[config.mk]
export PLATFORM = ihp-sg13g2
export DESIGN_NAME = clk_cs_xfer_ctrl
export DESIGN_NICKNAME = d
export VERILOG_FILES = /design/src/rtl/clk_cs_xfer_ctrl.sv
export SDC_FILE = /design/constraint.sdc
export NUM_CORES = 1
export LEC_CHECK = 0
export BUFFER_PORTS_ARGS = -buffer_cell sg13g2_buf_4
export CAP_MARGIN = 20
export CORE_ASPECT_RATIO = 0.9
export CORE_UTILIZATION = 60
export DETAILED_ROUTE_END_ITERATION = 10
export PLACE_DENSITY = 0.87
export SLEW_MARGIN = 20
export SYNTH_ARGS = -nofsm -noshare
export SYNTH_HDL_FRONTEND = slang
export SYNTH_SLANG_ARGS = --single-unit
[constraint.sdc]
create_clock -name clk -period 2.69 [get_ports clk]
set_input_delay 0.1345 -clock clk [delete_from_list [all_inputs] [get_ports clk]]
set_output_delay 0.1345 -clock clk [all_outputs]
set_load 0.03 [all_outputs]
[src/rtl/clk_cs_xfer_ctrl.sv]
// Round-robin transfer controller for the clk_cs divider: arbitrates two requesters and
// runs one MSB-first serial transfer per grant, gating the divider through o_clk_cs_en.
`ifndef CLK_CS_ENABLE
`define CLK_CS_ENABLE 1'b1
`endif

module clk_cs_xfer_ctrl #(
    parameter int unsigned DATA_W    = 8,
    parameter int unsigned SETUP_CYC = 2,
    parameter int unsigned HOLD_CYC  = 2,
    parameter int unsigned GAP_CYC   = 2
) (
    input  logic              clk,
    input  logic              rst,
    input  logic              i_req0,
    input  logic              i_req1,
    input  logic [DATA_W-1:0] i_wdata0,
    input  logic [DATA_W-1:0] i_wdata1,
    output logic              o_gnt0,
    output logic              o_gnt1,
    output logic              o_done0,
    output logic              o_done1,
    output logic [DATA_W-1:0] o_rdata,
    output logic              o_busy,
    output logic              o_clk_cs_en,
    input  logic              i_clk_cs,
    output logic              o_cs_n,
    output logic              o_mosi,
    input  logic              i_miso
);

    localparam int unsigned CNT_MAX = (SETUP_CYC > HOLD_CYC) ?
                                      ((SETUP_CYC > GAP_CYC) ? SETUP_CYC : GAP_CYC) :
                                      ((HOLD_CYC > GAP_CYC) ? HOLD_CYC : GAP_CYC);
    localparam int unsigned CNT_W   = $clog2(CNT_MAX + 1);
    localparam int unsigned BC_W    = $clog2(DATA_W + 1);

    typedef enum logic [2:0] {
        S_IDLE,
        S_SETUP,
        S_SHIFT,
        S_HOLD,
        S_GAP
    } state_t;

    state_t            r_state;
    state_t            w_state_nxt;
    logic [CNT_W-1:0]  r_cnt;
    logic [BC_W-1:0]   r_bitcnt;
    logic [DATA_W-1:0] r_tx;
    logic [DATA_W-1:0] r_rx;
    logic              r_clk_cs_d;
    logic              r_owner;
    logic              r_rr;
    logic              w_rise;
    logic              w_fall;
    logic              w_last_fall;
    logic              w_accept;
    logic              w_pick1;
    logic              w_hold_last;

    assign w_rise      = i_clk_cs & ~r_clk_cs_d;
    assign w_fall      = ~i_clk_cs & r_clk_cs_d;
    assign w_last_fall = w_fall & (r_bitcnt == BC_W'(DATA_W));
    // r_rr set means req1 is favoured when both requesters compete
    assign w_pick1     = i_req1 & (~i_req0 | r_rr);
    assign o_mosi      = r_tx[DATA_W-1];

    always_ff @(posedge clk or posedge rst) begin
        if (rst) begin
            r_state <= S_IDLE;
        end else begin
            r_state <= w_state_nxt;
        end
    end

    always_comb begin
        w_state_nxt = r_state;
        o_clk_cs_en = ~`CLK_CS_ENABLE;
        w_accept    = 1'b0;
        w_hold_last = 1'b0;
        case (r_state)
            S_IDLE: begin
                if ((i_req0 | i_req1) & ~i_clk_cs) begin
                    w_accept    = 1'b1;
                    w_state_nxt = S_SETUP;
                end
            end
            S_SETUP: begin
                if (r_cnt == CNT_W'(SETUP_CYC - 1)) begin
                    w_state_nxt = S_SHIFT;
                end
            end
            S_SHIFT: begin
                // Dropped in the cycle of the last fall so the divider parks at 0
                if (!w_last_fall) begin
                    o_clk_cs_en = `CLK_CS_ENABLE;
                end else begin
                    w_state_nxt = S_HOLD;
                end
            end
            S_HOLD: begin
                if (r_cnt == CNT_W'(HOLD_CYC - 1)) begin
                    w_hold_last = 1'b1;
                    w_state_nxt = S_GAP;
                end
            end
            S_GAP: begin
                if (r_cnt == CNT_W'(GAP_CYC - 1)) begin
                    w_state_nxt = S_IDLE;
                end
            end
            default: w_state_nxt = S_IDLE;
        endcase
    end

    // Datapath, handshake pulses and serial pins
    always_ff @(posedge clk or posedge rst) begin
        if (rst) begin
            r_cnt      <= '0;
            r_bitcnt   <= '0;
            r_tx       <= '0;
            r_rx       <= '0;
            r_clk_cs_d <= 1'b0;
            r_owner    <= 1'b0;
            r_rr       <= 1'b0;
            o_gnt0     <= 1'b0;
            o_gnt1     <= 1'b0;
            o_done0    <= 1'b0;
            o_done1    <= 1'b0;
            o_rdata    <= '0;
            o_busy     <= 1'b0;
            o_cs_n     <= 1'b1;
        end else begin
            r_clk_cs_d <= i_clk_cs;
            o_gnt0     <= 1'b0;
            o_gnt1     <= 1'b0;
            o_done0    <= 1'b0;
            o_done1    <= 1'b0;
            o_busy     <= (w_state_nxt != S_IDLE);
            r_cnt      <= (w_state_nxt != r_state) ? '0 : r_cnt + CNT_W'(1);

            if (w_accept) begin
                o_gnt0   <= ~w_pick1;
                o_gnt1   <= w_pick1;
                r_tx     <= w_pick1 ? i_wdata1 : i_wdata0;
                r_owner  <= w_pick1;
                r_bitcnt <= '0;
                o_cs_n   <= 1'b0;
            end

            if (r_state == S_SHIFT) begin
                if (w_rise) begin
                    r_rx     <= {r_rx[DATA_W-2:0], i_miso};
                    r_bitcnt <= r_bitcnt + BC_W'(1);
                end
                if (w_fall && (r_bitcnt < BC_W'(DATA_W))) begin
                    r_tx <= {r_tx[DATA_W-2:0], 1'b0};
                end
            end

            if (w_hold_last) begin
                o_cs_n  <= 1'b1;
                o_rdata <= r_rx;
                o_done0 <= ~r_owner;
                o_done1 <= r_owner;
                r_rr    <= ~r_owner;
            end
        end
    end

endmodule

==> results.md, run 1 <==
* ANT cells at 0
* Place WS at 1300 ps
* Vert. Die Dim at 109 um
* Area grow syn2layout at 18.4%
* Slew @ Worst Pin at 334 ps
* Minimum clock period after layout at 1440 ps
* Slew HR at 86.7%
* R2r worst-path depth at 6
* Remaining antenna violation count after routing at 0
* CP max-delay cell: nor4_2
* CP Cell Sequence: buf_1 > nor4_2 > nand2b_2 > buf_1 > a21oi_1 > a22oi_1
* Final Core Density at 74.0%
* Die area at 12900 um2
* Req. time, crit path at 2790 ps
* Synthesized cell area at 3690 um2
* Final Hold Vio Count at 0
* Area of the multi-input gates at 1410 um2
* Gr usage total at 7.51%
* Worst skew pair latency at 220 ps
* Register area at 2060 um2
* Worst Hold Depth at 2
* Clock Skews at 5.27 ps
* Post-Syn Nets at 208
* Post-DP HPWL at 5260 um
* CTS tree: built
* IO Pins at 38
* Initial Util at 62.5%
* Clk buf depth at 2
* Inst Count DP at 227
* Peak supply drop at 3.40 mV
* Final worst slack at 1250 ps
* Flop-to-flop setup slack at 1250 ps
* Final setup violation count at 0
* WL final at 6640 um
* Status: completed
* Tcrit/Tclk final at 53.5%
* Final cell count without fillers at 243
* Port bufs at 37
* Nets at 261
* PD cells at 490 nW/um2
* Clk sink count at 42
* CP Capture Type: flip-flop
* Num rows at 19
* First-pass GRT wire length at 10400 um
* WL Metal3 at 2480 um
* Worst Hold Class: in2reg
* Antenna violations before repair at 0
* Crit. path cell count at 6
* Reg clk slew, reported paths at 50 ps
* Max-fanout violation count at 0
* Seq/Total Area, Yosys at 55.8%
* Global route total overflow at 0
* CTS Root Cell: buf_4
* RR Endpoint: r_tx[3]
* CTS Hold Bufs at 0
* Share of layout cells above drive strength 1 at 23.0%
* CP Launch Type: flip-flop
* RSZ-0062 raised after global routing: no
* Synth Register Bits at 42
* Vias per Instance at 6.47
* Max stage delay on crit path at 290 ps
* Total number of vias at 1571
* Core area at 5890 um2
* Setup TNS at 0 ps
* Wire length on Metal2 at 3740 um
* Worst Path Max Fanout at 8
* Number of remaining DRC errors at 0
* Buffers and inverters on the worst path at 2
* Width of the chip at 118 um
* GP Congestion at 0.448
* Max Cap Violations at 0
* Crit Path Class: reg2reg
* WP data arrival at 1540 ps
* CP most frequent cell: buf_1
* Critical path's top delay family: simple AND/OR/NAND/NOR gates
* Static leakage at 131 nW
* Fin. max-slew vios at 0
* CTS Buf Count at 9
* Post-CTS setup repair buffer count at 0
* Pin count of the biggest net entering global routing at 9
* Fill cell count at 230
* Yosys cell types at 31
* Max Clock Freq at 695 MHz
* Pre-antenna DRT Iters at 4
* Yosys warning total at 1
* Worst hold endpoint: o_gnt0
* RR Startpoint: r_state[2]
* Tap cell count at 0
* Synth Area per Inst at 19.8 um2
* Iter 0 DRT Violations at 165
* Post-CTS Resized at 0
* CTS H-tree depth at 3
* Post-Synthesis Cells at 186
* Vias in the first global route at 1580
* Routed len/inst at 27.3 um
* HP Start: i_req0
* Metal4 wire len at 420 um
## registers in the layout, summed over array words and instances, names as in the netlist, 2 cells and up
register and flops:
r_bitcnt 4, r_tx 8, r_rx 8, r_state 3, o_rdata 8, r_cnt 2
## logic make-up (layout without fill, tap and decap cells)
family	count (synthesis)	count (layout)	synth area share [%]
buffers and inverters	24	81	5.96
multiplexers	20	20	9.84
flip-flops	42	42	55.8
XOR/XNOR	2	2	0.787
AND/OR/NAND/NOR	66	66	18.2
AO/OA/AOI/OAI	32	32	9.44
## worst max-delay path by stage
| stage | slack (ps) | start | end |
|---|---|---|---|
| 2_1_floorplan | 1620 | rst | o_busy |
| 3_3_place_gp | 1410 | r_state[2] | r_tx[1] |
| 3_5_place_dp | 1300 | r_state[2] | r_tx[3] |
| 4_1_cts | 1280 | r_state[2] | r_tx[3] |
| 5_1_grt | 1170 | r_state[2] | r_tx[3] |
| 6_report | 1250 | r_state[2] | r_tx[3] |
## worst register-to-register path, delay by kind of cell, from the launching register on
| family | cells | stage delay [ps] |
|---|---|---|
| flip-flops | 1 | 220 |
| AO/OA/AOI/OAI | 2 | 210 |
| AND/OR/NAND/NOR | 2 | 490 |
| buffers and inverters | 2 | 380 |
## through the flow
| stage | power [mW] | hold WS, ps | instance area (um2) |
|---|---|---|---|
| 6_report | 2.14 | 87.4 | 4360 |
| 5_1_grt | 2.24 | 63.8 | 4360 |
| 4_1_cts | 2.15 | 9.15 | 4350 |
| 3_5_place_dp | 1.88 | 249 | 4180 |
| 3_3_place_gp | 1.82 | 247 | 4180 |
| 2_1_floorplan | 1.69 | 167 | 3690 |
## layout make-up
| cell class | instances | area share (%) |
|---|---|---|
| Clock buffer | 9 | 2.99 |
| Inverter | 13 | 1.62 |
| Clock inverter | 6 | 0.748 |
| Timing Repair Buffer | 53 | 15.2 |
| Multi-Input combinational cell | 120 | 32.3 |
| Sequential cell | 42 | 47.2 |
## synthesized netlist by cell type
cell	number	share of area, %
nand2_1	3	0.59
a21oi_1	11	2.7
or4_2	1	0.44
nand4_1	3	0.89
a22oi_1	8	2.4
buf_4	2	0.79
and3_1	3	1.0
xnor2_1	2	0.79
mux2_1	20	9.8
nand2b_1	8	2.0
buf_2	3	0.74
nand2b_2	2	0.79
inv_1	13	1.9
nor4_1	1	0.30
nor3_1	2	0.49
dfrbpq_1	42	56
nor2b_1	3	0.74
nand3b_1	2	0.69
nand3_1	18	4.4
a21oi_2	2	0.79
buf_1	3	0.59
or4_1	1	0.39
or2_1	1	0.25
buf_8	3	1.9
o21ai_1	2	0.49
nor2_2	1	0.30
nor4_2	3	1.8
nor2_1	11	2.2
and2_1	2	0.49
a21o_1	9	3.1
nor3_2	1	0.44
## power by group
group	switching [mW]	internal, mW
sequential	0.116	1.17
combinational	0.300	0.281
clock	0.139	0.130
## routing by layer
| layer | vias up | GRT usage [%] | share of wire [%] |
|---|---|---|---|
| Metal5 | - | 0 | 0 |
| Metal4 | 0 | 0.771 | 6.3 |
| Metal3 | 61 | 9.70 | 37 |
| Metal2 | 716 | 21.2 | 56 |
| Metal1 | 794 | - | - |
## cell usage in the layout (no fill, tap or decap), types with 3 or more instances in the layout
cell type / count
and3_1: 3
nor2b_1: 3
a21o_1: 9
mux2_1: 20
buf_4: 46
buf_1: 15
nand2b_1: 8
nand2_1: 3
nand3_1: 18
a21oi_1: 11
nor4_2: 3
inv_1: 19
nor2_1: 11
a22oi_1: 8
dfrbpq_1: 42
nand4_1: 3
Note: power is estimated with default switching activity, not from simulation.
==> run 2: changes to the inputs <==
--- a/config.mk
+++ b/config.mk
@@ -8,9 +8,9 @@
 export BUFFER_PORTS_ARGS = -buffer_cell sg13g2_buf_4
 export CAP_MARGIN = 20
 export CORE_ASPECT_RATIO = 0.9
-export CORE_UTILIZATION = 60
+export CORE_UTILIZATION = 50
 export DETAILED_ROUTE_END_ITERATION = 10
-export PLACE_DENSITY = 0.87
+export PLACE_DENSITY = 0.77
 export SLEW_MARGIN = 20
 export SYNTH_ARGS = -nofsm -noshare
 export SYNTH_HDL_FRONTEND = slang
==> constraint.sdc (replaced) <==
create_clock -name clk -period 1.22 [get_ports clk]
set_input_delay 0.061 -clock clk [delete_from_list [all_inputs] [get_ports clk]]
set_output_delay 0.061 -clock clk [all_outputs]
set_load 0.03 [all_outputs]
==> run 2 against run 1 <==
Die area increased by 14%; critical path depth decreased by 2; first-iteration DRC count decreased by 57%; worst setup slack got worse by 1100 ps; highest routed layer unchanged.
==> results.md, run 2 (same netlist as run 1, synthesis figures left out) <==
* Tap cell count at 0
* Pre-antenna DRT Iters at 4
* CTS H-tree depth at 3
* Final Hold Vio Count at 0
* Placed inst area at 4240 um2
* Max Clock Freq at 897 MHz
* Int Power at 3.51 mW
* First-pass GRT wire length at 9500 um
* Register area at 2060 um2
* Slew HR at 90.2%
* Final Core Density at 62.0%
* Vias per Instance at 6.04
* Initial Util at 51.5%
* Metal4 wire len at 140 um
* Sequential share of power at 60.7%
* CP Launch Type: flip-flop
* Slew @ Worst Pin at 245 ps
* Switching power at 1.16 mW
* Worst skew pair latency at 220 ps
* Setup TNS at 0 ps
* RSZ-0062 raised after global routing: no
* Clock power share at 12.5%
* Port bufs at 37
* WL Metal3 at 2620 um
* CTS Buf Count at 9
* Clk buf depth at 2
* Global route total overflow at 0
* Width of the chip at 126 um
* Tcrit/Tclk final at 91.4%
* IO Pins at 38
* Post-CTS Resized at 0
* Core area at 7160 um2
* CP max-delay cell: dfrbpq_1
* Die area at 14600 um2
* Design area at 4440 um2
* WP data arrival at 1220 ps
* GP Congestion at 0.466
* Clock Skews at 4.16 ps
* Pin count of the biggest net entering global routing at 9
* Final cell count without fillers at 250
* Largest regs: o_rdata: 8 flops, r_rx: 8 flops, r_tx: 8 flops
* Total number of vias at 1510
* Wire length on Metal2 at 3110 um
* Most frequent cells in the layout: buf_4, dfrbpq_1, mux2_1
* Fin. max-slew vios at 0
* Max-fanout violation count at 0
* CTS tree: built
* Antenna violations before repair at 0
* Max stage delay on crit path at 290 ps
* Reg clk slew, reported paths at 40 ps
* Crit Path Class: reg2reg
* Area grow syn2layout at 20.4%
* Static leakage at 201 nW
* Num rows at 21
* Peak supply drop at 5.69 mV
* Max Cap Violations at 0
* Final setup violation count at 0
* Nets at 268
* Remaining antenna violation count after routing at 0
* Routed len/inst at 23.5 um
* Req. time, crit path at 1330 ps
* Share of layout cells above drive strength 1 at 24.8%
* Worst Hold Class: in2reg
* ANT cells at 0
* Power Total at 4.67 mW
* CP Capture Type: flip-flop
* Final worst slack at 105 ps
* Proportion of power drawn by combinational gates at 26.8%
* Switching share of power at 24.8%
* Number of remaining DRC errors at 0
* PD cells at 1050 nW/um2
* Status: completed
* WL final at 5870 um
* Vias in the first global route at 1573
* Post-DP HPWL at 4490 um
* Clk sink count at 42
* Inst Count DP at 231
* Minimum clock period after layout at 1120 ps
* CTS Root Cell: buf_4
* Iter 0 DRT Violations at 71
* CP Cell Sequence: nand2b_2 > nor3_2 > buf_2 > mux2_1
* Worst Path Max Fanout at 8
* Commonest non-fill, non-tap cell in the layout: buf_4
* Place WS at 104 ps
* Fill cell count at 358
* Area of the multi-input gates at 1410 um2
* Worst Hold Slack at 31.8 ps
* Vert. Die Dim at 116 um
* Gr usage total at 5.74%
## run 2: changes by cell type in the layout (fill, tap and decap cells not counted)
| cell | change |
|---|---|
| buf_1 | +1 |
| buf_2 | +5 |
| buf_8 | +1 |
## run 2: what timing repair did
action	4_1_cts	5_1_grt
setup endpoints to repair	0	3
hold buffers	1	0
setup buffers	0	3
endpoints found under the hold margin	1	0
## run 2: routing by layer
layer / track usage [%] / part of all wire [%] / vias up
Metal3: 9.10 / 45 / 22
Metal4: 0 / 2.4 / 0
Metal1: - / - / 807
Metal5: 0 / 0 / -
Metal2: 14.5 / 53 / 681
## run 2: path summary, 6_finish.rpt
kind / from / endpoint / slack (ps) / depth (start not counted)
min in group asynchronous: rst / o_rdata[1] / 110 / 2
worst min register to register: r_owner / o_done0 / 270 / 1
worst max register to register: r_state[1] / r_rx[5] / 100 / 4
max in group asynchronous: rst / o_rdata[7] / 660 / 4
worst min-delay path: i_miso / r_rx[0] / 30 / 2
worst max-delay path: r_state[1] / r_rx[5] / 100 / 4
## run 2: area by class of cell
cell class              count  share of cell area [%]
multi-input cells         120                    31.8
repair buffers             60                    16.6
clock buffers               9                    2.94
inverters                  13                    1.59
clock inverters             6                   0.736
flip-flops and latches     42                    46.3
## run 2: worst max-delay path, delay by kind of cell (launching register included)
kind | cells | cell delay [ps]
multiplexers | 1 | 180
AND/OR/NAND/NOR | 2 | 330
buffers and inverters | 1 | 190
flip-flops | 1 | 290
## run 2: power groups by stage
stage	combinational, mW	sequential, mW	clock (mW)
global placement	1.22	2.85	0
detailed placement	1.24	2.86	0
CTS	1.25	2.84	0.602
global route	1.38	2.89	0.653
finish	1.25	2.83	0.586
floorplan	0.824	2.90	0
==> run 3: changes to the inputs <==
--- a/config.mk
+++ b/config.mk
@@ -10,7 +10,7 @@
 export CORE_ASPECT_RATIO = 0.9
 export CORE_UTILIZATION = 50
 export DETAILED_ROUTE_END_ITERATION = 10
-export PLACE_DENSITY = 0.77
+export PLACE_DENSITY = 0.88
 export SLEW_MARGIN = 20
 export SYNTH_ARGS = -nofsm -noshare
 export SYNTH_HDL_FRONTEND = slang
==> run 3 against run 2 <==
Global-route usage up 0.32 points; largest cell class unchanged; count of clock-buffer cells in the layout unchanged; routed wire length is 4.7% higher; worst setup slack got worse by 5.6 ps; die area unchanged; largest power group unchanged; via count decreased by 0.99%.
==> results.md, run 3 (same netlist as run 1, synthesis figures left out) <==
* Num rows at 21
* Pin count of the biggest net entering global routing at 9
* Commonest non-fill, non-tap cell in the layout: buf_4
* R2r worst-path depth at 4
* CTS H-tree depth at 3
* Proportion of power drawn by combinational gates at 26.9%
* CTS Hold Bufs at 1
* Largest regs: o_rdata: 8 flops, r_rx: 8 flops, r_tx: 8 flops
* Nets at 265
* Most frequent cells in the layout: buf_4, dfrbpq_1, mux2_1
* Global route total overflow at 0
* Req. time, crit path at 1160 ps
* Critical path origin: i_clk_cs
* Switching share of power at 25.2%
* Die area at 14600 um2
* Gr usage total at 6.06%
* Share of layout cells above drive strength 1 at 23.9%
* Post-CTS Resized at 0
* Post-DP HPWL at 4720 um
* CP Capture Type: primary output
* Width of the chip at 126 um
* Core area at 7160 um2
* GP Congestion at 0.457
* Worst Hold Depth at 2
* Clock power share at 12.5%
* Post-CTS setup repair buffer count at 0
* CP Launch Type: input pin
* Clock Skews at 3.26 ps
* Status: completed
* ANT cells at 0
* Total number of vias at 1495
* CTS Root Cell: buf_4
* Port bufs at 37
* Number of remaining DRC errors at 0
* Worst Path Max Fanout at 6
* Max-fanout violation count at 0
* Slew HR at 90.4%
* Pre-antenna DRT Iters at 4
* Vias per Instance at 6.05
* Fin. max-slew vios at 0
* Final Core Density at 61.6%
* Final Hold Vio Count at 0
* RSZ-0062 raised after global routing: no
* Peak supply drop at 10.4 mV
* Area grow syn2layout at 19.7%
* Initial Util at 51.5%
* Antenna violations before repair at 0
* CTS Buf Count at 9
* Switching power at 1.18 mW
* Tap cell count at 0
* Final setup violation count at 0
* CTS tree: built
* Wire length on Metal2 at 3570 um
* Worst skew pair latency at 220 ps
* Vert. Die Dim at 116 um
* Design area at 4410 um2
* IO Pins at 38
* Clk sink count at 42
* Area of the multi-input gates at 1410 um2
* RR Startpoint: r_state[1]
* Clk buf depth at 2
* Vias in the first global route at 1549
* Max Cap Violations at 0
* Iter 0 DRT Violations at 67
* Worst Hold Class: in2reg
* Tcrit/Tclk final at 91.9%
* Max Clock Freq at 892 MHz
* Metal4 wire len at 194 um
* Sequential share of power at 60.6%
* WL Metal3 at 2380 um
* PD cells at 1060 nW/um2
* Routed len/inst at 24.9 um
* Minimum clock period after layout at 1120 ps
* Slew @ Worst Pin at 240 ps
* Int Power at 3.51 mW
* First-pass GRT wire length at 9790 um
* Crit Path Class: in2out
* Register area at 2060 um2
* Static leakage at 203 nW
* HP Start: i_miso
* WP data arrival at 1060 ps
* WL final at 6140 um
* Setup TNS at 0 ps
* Fill cell count at 356
* Placed inst area at 4230 um2
* Reg clk slew, reported paths at 40 ps
* Remaining antenna violation count after routing at 0
==> run 3: cell types whose count changed in the layout (fill, tap and decap cells not counted) <==
cell / previous run / this run
buf_2: 5 / 2
==> run 3: metrics by stage <==
stage                     power, mW  instances  hold WS (ps)  setup WS [ps]
after global routing           4.93        247          8.45           10.6
after floorplan                3.72        186          93.2            219
after detailed placement       4.12        231           174            121
final                          4.69        247          27.4           99.2
after global placement         4.07        231           172            173
after CTS                      4.72        247          19.7           96.7
==> run 3: final cells by class <==
cell class,instances,area share [%]
Sequential cell,42,46.6
Inverter,13,1.60
Clock buffer,9,2.96
Clock inverter,6,0.740
Multi-Input combinational cell,120,31.9
Timing Repair Buffer,57,16.1
==> run 3: worst paths after layout <==
check / endpoint / slack [ps]
worst min-delay path: r_rx[0] / 30
worst max register to register: r_rx[5] / 110
min in group asynchronous: o_rdata[2] / 160
worst min register to register: o_done0 / 270
worst max-delay path: o_clk_cs_en / 100
max in group asynchronous: r_tx[7] / 690
==> run 3: power groups by stage <==
| stage | combinational (mW) | sequential [mW] | clock [mW] |
|---|---|---|---|
| finish | 1.26 | 2.84 | 0.584 |
| global route | 1.39 | 2.88 | 0.655 |
| CTS | 1.27 | 2.85 | 0.597 |
| detailed placement | 1.26 | 2.87 | 0 |
| global placement | 1.23 | 2.84 | 0 |
| floorplan | 0.824 | 2.90 | 0 |
==> run 3: critical path, stage by stage <==
cell	delay, ps
dlygate4sd3_1	360
buf_4	90
nand2b_1	110
nor4_1	220
nor3_1	110
buf_4	110
==> run 3: routing by layer <==
metal	global-route usage (%)	share of wire, %
Metal5	0	0
Metal4	0.0962	3.2
Metal3	8.73	39
Metal2	16.4	58
